<file path="config.mk">
export PLATFORM = asap7
export DESIGN_NAME = seg_scan_decoder
export DESIGN_NICKNAME = d
export VERILOG_FILES = /design/src/rtl/seg_scan_decoder.sv
export SDC_FILE = /design/constraint.sdc
export NUM_CORES = 1
export LEC_CHECK = 0
export BUFFER_PORTS_ARGS = -buffer_cell BUFx2_ASAP7_75t_R
export CAP_MARGIN = 20
export CORE_UTILIZATION = 41
export CORNER = BC
export DETAILED_ROUTE_END_ITERATION = 10
export GPL_TIMING_DRIVEN = 0
export PLACE_DENSITY = 0.72
export REMOVE_ABC_BUFFERS = 1
export SLEW_MARGIN = 20
export SYNTH_ARGS = -nofsm -noshare
export SYNTH_HDL_FRONTEND = slang
export SYNTH_SLANG_ARGS = --single-unit
</file>
<file path="constraint.sdc">
# times in ps, capacitances in fF
create_clock -name MCLK -period 232 [get_ports MCLK]
set_input_delay 46.4 -clock MCLK [delete_from_list [all_inputs] [get_ports MCLK]]
set_output_delay 46.4 -clock MCLK [all_outputs]
set_load 2 [all_outputs]
</file>
<file path="src/rtl/seg_scan_decoder.sv">
// rtl/seg_scan_decoder.sv - scanned 7-segment receive monitor: decode, frame assembly, debounce, publish
module seg_scan_decoder #(
  parameter int SETTLE_CYCLES  = 16,
  parameter int STABLE_FRAMES  = 2,
  parameter int TIMEOUT_CYCLES = 1000000
) (
  input  logic       MCLK,
  input  logic       RESET_N,
  input  logic [3:0] ANODE,
  input  logic [6:0] SEG,
  output logic [3:0] DIGIT_3,
  output logic [3:0] DIGIT_2,
  output logic [3:0] DIGIT_1,
  output logic [3:0] DIGIT_0,
  output logic       FRAME_VALID,
  output logic       CHANGED,
  output logic       BLANK,
  output logic       ERR
);

  localparam int SW = $clog2(SETTLE_CYCLES) + 1;
  localparam int FW = $clog2(STABLE_FRAMES) + 1;
  localparam int TW = $clog2(TIMEOUT_CYCLES) + 1;

  localparam logic [SW-1:0] SETTLE_LAST = SW'(SETTLE_CYCLES - 1);
  localparam logic [SW-1:0] SETTLE_MAX  = '1;
  localparam logic [FW-1:0] STABLE_TGT  = FW'(STABLE_FRAMES);
  localparam logic [TW-1:0] TIMEOUT_TGT = TW'(TIMEOUT_CYCLES);

  logic [3:0]       anode_q;
  logic [SW-1:0]    settle_cnt;
  logic             sampled;
  logic [3:0]       seen;
  logic [3:0][3:0]  capture;
  logic [3:0][3:0]  prev_frame;
  logic [3:0][3:0]  digit_q;
  logic [FW-1:0]    stable_cnt;
  logic             published;
  logic [TW-1:0]    blank_cnt;
  logic             frame_valid_q;
  logic             changed_q;
  logic             blank_q;
  logic             err_q;

  logic [3:0]       seg_code;
  logic             one_low;
  logic [1:0]       sel;
  logic             multi_low;
  logic             anode_change;
  logic [SW-1:0]    settle_nxt;
  logic             do_sample;
  logic             frame_done;
  logic             frame_same;
  logic [FW-1:0]    stable_nxt;
  logic             published_nxt;
  logic             do_publish;
  logic [TW-1:0]    blank_nxt;
  logic             blank_hit;

  always_comb begin
    seg_code = 4'hE;
    case (SEG)
      7'h40: seg_code = 4'h0;
      7'h79: seg_code = 4'h1;
      7'h24: seg_code = 4'h2;
      7'h30: seg_code = 4'h3;
      7'h19: seg_code = 4'h4;
      7'h12: seg_code = 4'h5;
      7'h02: seg_code = 4'h6;
      7'h78: seg_code = 4'h7;
      7'h00: seg_code = 4'h8;
      7'h10: seg_code = 4'h9;
      7'h7F: seg_code = 4'hF;
      default: seg_code = 4'hE;
    endcase
  end

  always_comb begin
    one_low = 1'b1;
    sel     = 2'd0;
    case (ANODE)
      4'b1110: sel = 2'd0;
      4'b1101: sel = 2'd1;
      4'b1011: sel = 2'd2;
      4'b0111: sel = 2'd3;
      default: one_low = 1'b0;
    endcase
  end

  assign multi_low    = !one_low && (ANODE != 4'hF);
  assign anode_change = (ANODE != anode_q);

  // settle_nxt is the hold count after this edge, so a dwell of exactly
  // SETTLE_CYCLES edges samples on its last edge.
  assign settle_nxt = anode_change ? '0 :
                      (settle_cnt == SETTLE_MAX) ? settle_cnt : settle_cnt + SW'(1);
  assign do_sample  = one_low && (settle_nxt == SETTLE_LAST) && !sampled;

  assign frame_done    = (seen == 4'hF);
  assign frame_same    = (capture == prev_frame);
  assign stable_nxt    = !frame_same ? FW'(1) :
                         (stable_cnt >= STABLE_TGT) ? STABLE_TGT : stable_cnt + FW'(1);
  assign published_nxt = frame_same ? published : 1'b0;
  assign do_publish    = frame_done && (stable_nxt >= STABLE_TGT) && !published_nxt;

  assign blank_nxt = (ANODE != 4'hF) ? '0 :
                     (blank_cnt >= TIMEOUT_TGT) ? TIMEOUT_TGT : blank_cnt + TW'(1);
  assign blank_hit = (blank_nxt == TIMEOUT_TGT);

  always_ff @(posedge MCLK) begin
    if (!RESET_N) begin
      anode_q       <= 4'hF;
      settle_cnt    <= '0;
      sampled       <= 1'b0;
      seen          <= 4'h0;
      capture       <= {4{4'hF}};
      prev_frame    <= {4{4'hF}};
      digit_q       <= {4{4'hF}};
      stable_cnt    <= '0;
      published     <= 1'b0;
      blank_cnt     <= '0;
      frame_valid_q <= 1'b0;
      changed_q     <= 1'b0;
      blank_q       <= 1'b0;
      err_q         <= 1'b0;
    end else begin
      anode_q       <= ANODE;
      settle_cnt    <= settle_nxt;
      blank_cnt     <= blank_nxt;
      err_q         <= anode_change && multi_low;
      frame_valid_q <= 1'b0;
      changed_q     <= 1'b0;

      if (anode_change) begin
        sampled <= 1'b0;
      end

      if (frame_done) begin
        seen       <= 4'h0;
        stable_cnt <= stable_nxt;
        published  <= published_nxt;
        prev_frame <= capture;
        if (do_publish) begin
          digit_q       <= capture;
          frame_valid_q <= 1'b1;
          changed_q     <= (capture != digit_q);
          published     <= 1'b1;
        end
      end

      // Never coincides with frame_done: a new sample needs at least two edges of dwell.
      if (do_sample) begin
        capture[sel] <= seg_code;
        seen[sel]    <= 1'b1;
        sampled      <= 1'b1;
      end

      if (blank_hit) begin
        blank_q    <= 1'b1;
        seen       <= 4'h0;
        stable_cnt <= '0;
        published  <= 1'b0;
      end else if (ANODE != 4'hF) begin
        blank_q <= 1'b0;
      end
    end
  end

  assign DIGIT_3     = digit_q[3];
  assign DIGIT_2     = digit_q[2];
  assign DIGIT_1     = digit_q[1];
  assign DIGIT_0     = digit_q[0];
  assign FRAME_VALID = frame_valid_q;
  assign CHANGED     = changed_q;
  assign BLANK       = blank_q;
  assign ERR         = err_q;

endmodule

</file>
# Word-level counts from Yosys, hierarchy flattened
# Index checks and enable logic that the tools add are counted.
dict set report op_classes {
  n_eq_ne 22
  order_cmp 5
  n_mux 24
  n_reduce_logical 18
  add_sub_neg 3
  n_bitwise 2
}
# cell count
set op_table {}
lappend op_table {{one-hot mux 4 bit (11 select lines)} 1}
lappend op_table {{two-way mux 21 bit} 2}
lappend op_table {{equality test 7 bit, second input constant} 4}
lappend op_table {{adder 21 x 1 -> 21 bit, second input constant} 1}
lappend op_table {{equality test 21 x 20 -> 1 bit, second input constant} 1}
lappend op_table {{equality test 7 x 5 -> 1 bit, second input constant} 3}
lappend op_table {{>= comparator 21 x 20 -> 1 bit, second input constant} 1}
lappend op_table {{bitwise mux 16 bit} 1}
lappend op_table {{equality test 16 bit} 1}
lappend op_table {{equality test 4 bit, second input constant} 4}
lappend op_table {{two-way mux 4 bit} 4}
lappend op_table {{!= test 16 bit} 1}
lappend op_table {{equality test 7 x 6 -> 1 bit, second input constant} 2}
lappend op_table {{two-way mux 5 bit} 2}
lappend op_table {{two-way mux 1 bit} 9}
lappend op_table {{demux 4 bit (select 2 bit)} 1}
lappend op_table {{equality test 7 x 2 -> 1 bit, second input constant} 1}
lappend op_table {{logical AND 1 bit} 7}
lappend op_table {{zero test 7 bit} 1}
lappend op_table {{one-hot mux 2 bit (3 select lines)} 1}
lappend op_table {{adder 5 x 1 -> 5 bit, second input constant} 1}
lappend op_table {{equality test 5 x 4 -> 1 bit, second input constant} 1}
lappend op_table {{equality test 5 bit, second input constant} 1}
lappend op_table {{equality test 4 x 3 -> 1 bit, second input constant} 1}
lappend op_table {{other kinds (16)} 22}
dict set report word_totals {
  reg_bits 90
  out_inout_bits 20
  wordCells 97
}

# Longest topological paths before layout
dict set report logic_depth {
  word_depth 8
  ltp_mapped 9
  depth_no_buf 6
}

# Least setup slack after synthesis
# Ideal clock, no wire load.
dict set report synth_timing {
  kind {input-to-reg}
  from {input port ANODE[2]}
  to {register capture[9] (netlist bit)}
  setup_time_ps 15.0
  cell_stages 7
  arrival_ps 229.4
  n_path_buf 1
  setup_slack_ps -12.4
  path_cell_list {BUFx2 > XOR2x2 > AND4x1 > AND5x1 > AND4x1 > OR3x1 > OA21x2}
}
dict set report synth_between {
  elab_chain_cells 7
}
# element line_no
set synth_lines {}
lappend synth_lines {{from (decl)} 9} ;# input logic [3:0] ANODE,
lappend synth_lines {{equality test 4 x 3 -> 1 bit / equality test 4 bit (equally long branches)} 81} ;# case (ANODE)
lappend synth_lines {{one-hot mux 2 bit (3 select lines)} 81}
lappend synth_lines {{< comparator 2 x 3 -> 1 bit (implied by the code) / >= comparator 2 x 1 -> 1 bit (equally long branches)} 153} ;# capture[sel] <= seg_code;
lappend synth_lines {{logical AND 1 bit (implied by the code)} 153}
lappend synth_lines {{two-way mux 4 bit (implied by the code)} 153}
lappend synth_lines {{demux 4 bit (select 2 bit)} 153}
lappend synth_lines {{bitwise mux 16 bit} 153}
lappend synth_lines {{to (signal assigned)} 116} ;# capture <= {4{4'hF}};
lappend synth_lines {{to (signal, indexed assignment)} 153}
lappend synth_lines {{to (decl)} 34} ;# logic [3:0][3:0] capture;
# Parallel ways exist; a longest one is shown, timed or not.
# A chain may end at the register's enable or synchronous reset.

# Worst setup path after layout
dict set report layout_timing {
  from {register blank_cnt[0]}
  to {register blank_q (netlist: BLANK)}
}
dict set report layout_between {
  elab_chain_cells 5
}
# element line_no
set layout_lines {}
lappend layout_lines {{from (decl)} 39} ;# logic [TW-1:0] blank_cnt;
lappend layout_lines {{from (signal assigned)} 129} ;# blank_cnt <= blank_nxt;
lappend layout_lines {{adder 21 x 1 -> 21 bit / >= comparator 21 x 20 -> 1 bit (equally long branches)} 107} ;# (blank_cnt >= TIMEOUT_TGT) ? TIMEOUT_TGT : blank_cnt + TW'(1);
lappend layout_lines {{two-way mux 21 bit *} 107}
lappend layout_lines {{two-way mux 21 bit *} 106} ;# assign blank_nxt = (ANODE != 4'hF) ? '0 :
lappend layout_lines {{equality test 21 x 20 -> 1 bit *} 108} ;# assign blank_hit = (blank_nxt == TIMEOUT_TGT);
lappend layout_lines {{two-way mux 1 bit / nonzero test 2 bit (equally long branches)} n/a}
lappend layout_lines {{to (signal assigned)} 124} ;# blank_q <= 1'b0;
lappend layout_lines {{to (signal assigned)} 159} ;# blank_q <= 1'b1;
lappend layout_lines {{to (signal assigned)} 164} ;# blank_q <= 1'b0;
lappend layout_lines {{to (decl)} 42} ;# logic blank_q;
# Every way passes the cells marked *; elsewhere a longest branch is shown, timed or not.

==> results_dict.tcl <==
set metrics [dict create \
    clkSlewWorstSetupHoldPaths_ps 20 \
    cts.hold.buffers_added 0 \
    place_congestion 0.526 \
    track_usage 0.0622 \
    fp-row-count 46 \
    max_slew.worst_pin.slew_ps 208 \
    yosys-top-cells-area "DFFHQNx1 (39%), XOR2x2 (11%), NAND2x1 (7.3%), AO21x1 (3.7%), AOI22x1 (3.5%)" \
    timing.fmax_ghz 4.36 \
    slew_viol_final 0 \
    syn_avg_cell_area_um2 0.133 \
    p_comb_frac 0.054 \
    seq_power_share 0.586 \
    yosys_warnings 1 \
    die_w_um 14.7 \
    startpoint_type "flop" \
    place_inst 592 \
    antennaDiodeCount 0 \
    ys_seq_elements 89 \
    route.detailed.drc 0 \
    clockBufferDepth 2 \
    hpwl_um 755 \
    switching_share 0.239 \
    power.internal_uw 749 \
    die_area_um2 215 \
    outcome "finished, final reports clean" \
    maxCapViolCount 0 \
    grt_pass1_vias 3938 \
    crit_type "reg -> reg" \
    htree_levels 3 \
    min_period_ps 230 \
    max-vdd-ir-drop_uv 3970 \
    grt-ovfl-total 0 \
    r2r_cells 8 \
    die_h_um 14.7 \
    cts-root-buf "BUFx4" \
    cts_buffers 9 \
    clkPwrFrac 0.360 \
    setup_viol 0 \
    io_pins 33 \
    drt_iter0_markers 98 \
    path_max_fanout 8 \
    syn_inst 495 \
    cp.required_ps 268 \
    core-area_um2 157 \
    clkLatencyLatePin_ps 48 \
    area.growth.synth_to_final_pct 10.6 \
    report.final.hold_viol_count 0 \
    worstPathArrival_ps 265 \
    num_vias 4148 \
    yosys.area.top_type_share 0.395 \
    hold_path_class "in -> reg" \
    power.switching_uw 236 \
    endpoint_kind "flop" \
    drt-vias-per-instance 6.59 \
    layout.nets 545 \
    grt_max_degree 37 \
    power_density_mw_per_mm2 13500 \
    fillers 759 \
    cts_tree "built" \
    min_path_cells 3 \
    clkSinkCount 89 \
    syn_area_um2 65.8 \
    slew_headroom 0.349 \
    power.leakage_uw 0.0513 \
    rsz0062_at_grt "yes" \
    final_cells 629 \
    finClkSkew_ps 3.28 \
    timing.setup.tns_ps 0 \
    port-buffer-count 32 \
    fin_crit_sh 0.989 \
    drive_gt1_frac 0.348 \
    wl_per_cell_um 1.68 \
    drtPass1Iterations 2 \
    ys_seq_area_frac 0.395 \
    grt_pass1_wl_mm 1.76 \
    synthDistinctLibCells 36 \
    finalWirelength_mm 1.05 \
    initial_core_util 0.419 \
    synth.largest_area_cell "DFFHQNx1" \
    antenna_left 0 \
]
==> power by group through the flow <==
stage / clock network (uW) / logic, uW / registers (uW)
final: 354 / 53.6 / 576
after global routing: 375 / 56.4 / 576
after CTS: 358 / 53.6 / 576
after detailed placement: 0 / 51.3 / 600
after global placement: 0 / 50.7 / 600
after floorplan: 0 / 33.0 / 600
==> cell families (layout without fill, tap and decap cells) <==
logic type	count (synthesis)	in the layout	share of synthesized area
flip-flops	89	89	0.395
AO/OA/AOI/OAI	90	90	0.155
AND/OR/NAND/NOR	194	194	0.275
XOR/XNOR	45	45	0.110
buffers and inverters	77	119	0.0654
==> metal layers <==
metal,routed length (um),GRT usage,vias to the layer above
M3,497,0.119,137
M4,65,0.0188,21
M2,467,0.146,2255
M7,0,0,-
M1,-,-,1735
M6,0,0,0
M5,24,0.0196,0
==> cell usage after synthesis <==
cell type and count:
AND3x1 24, XOR2x2 44, OA221x2 1, OR3x4 2
NAND2x1 55, OA33x2 1, BUFx6f 1, XNOR2x2 1
AOI22x1 16, AND2x2 23, OR5x1 4, AND4x2 2
OA21x2 18, OAI22x1 2, BUFx2 23, AO21x1 28
NOR3x1 3, OR4x1 14, INVx1 50, OR3x1 24
AND5x1 3, BUFx4f 1, OA211x2 6, OR2x4 2
NAND3x1 1, DFFHQNx1 89, BUFx3 2, OR3x2 1
NOR2x1 19, AOI211x1 2, OAI21x1 11, AND4x1 9
OR5x2 1, AOI21x1 4, OR2x2 7, AO22x1 1
==> cell usage in the layout (no fill, tap or decap), types with 3 or more instances in the layout <==
cell type and instances:
AOI22x1 16, OA21x2 18, OA211x2 6, NOR2x1 19, OR2x2 7, BUFx3 17
DFFHQNx2 5, NAND2x1 55, BUFx4 9, AOI21x1 4, AND5x1 3, OR5x1 4
XOR2x2 44, AND3x1 24, OR3x1 22, INVx1 50, AND2x2 23, BUFx2 34
OR3x4 3, BUFx6f 4, OR4x1 13, AO21x1 28, OAI21x1 11, DFFHQNx1 84
AND4x1 9
==> area by class of cell <==
type / count / area [um2] / share of cell area
Tap cell: 92 / 2.68 / 0.0369
Inverter: 50 / 2.19 / 0.0301
Sequential cell: 89 / 26.0 / 0.358
Timing Repair Buffer: 53 / 4.40 / 0.0606
Clock buffer: 13 / 1.41 / 0.0195
Multi-Input combinational cell: 329 / 35.7 / 0.491
Clock inverter: 3 / 0.277 / 0.00381
==> stage by stage <==
| step | power, uW | utilization | hold WS (ps) | instance area (um2) | setup WS, ps |
|---|---|---|---|---|---|
| global route | 1010 | 0.463 | 14.9 | 72.7 | -2.58 |
| global placement | 651 | 0.437 | 38.6 | 68.7 | -94.9 |
| CTS | 988 | 0.461 | 14.4 | 72.3 | -9.30 |
| detailed placement | 651 | 0.437 | 39.2 | 68.7 | -97.2 |
| finish | 984 | 0.463 | 16.2 | 72.7 | 2.48 |
| floorplan | 633 | - | 37.7 | 63.6 | -46.3 |
==> state kept, by name, indices dropped and copies added, names as in the netlist <==
name / count
sampled: 1
CHANGED: 1
seen: 4
DIGIT_0: 4
DIGIT_1: 4
ERR: 1
BLANK: 1
prev_frame: 16
blank_cnt: 20
settle_cnt: 5
DIGIT_3: 4
FRAME_VALID: 1
stable_cnt: 2
published: 1
capture: 16
anode_q: 4
DIGIT_2: 4
==> path summary, 6_finish.rpt <==
kind | from | slack [ps] | endpoint
min reg2reg | DIGIT_2[0] | 39 | DIGIT_2[0]
max | blank_cnt[0] | 2 | BLANK
min | ANODE[0] | 16 | anode_q[0]
max reg2reg | blank_cnt[0] | 2 | BLANK
==> critical path: stages (launching register included) <==
cell and delay (ps):
DFFHQNx2 48, OR5x2 37, OR4x2 38, BUFx6f 16, OAI21x1 10, AND3x1 20
OAI22x1 18, BUFx3 21, AOI21x1 7
==> repair_timing <==
action	in CTS	in global routing
pin swaps	8	6
setup endpoints to repair	27	15
resized for setup	8	2
setup buffers	17	4
Power figures use the tool's default switching activity.
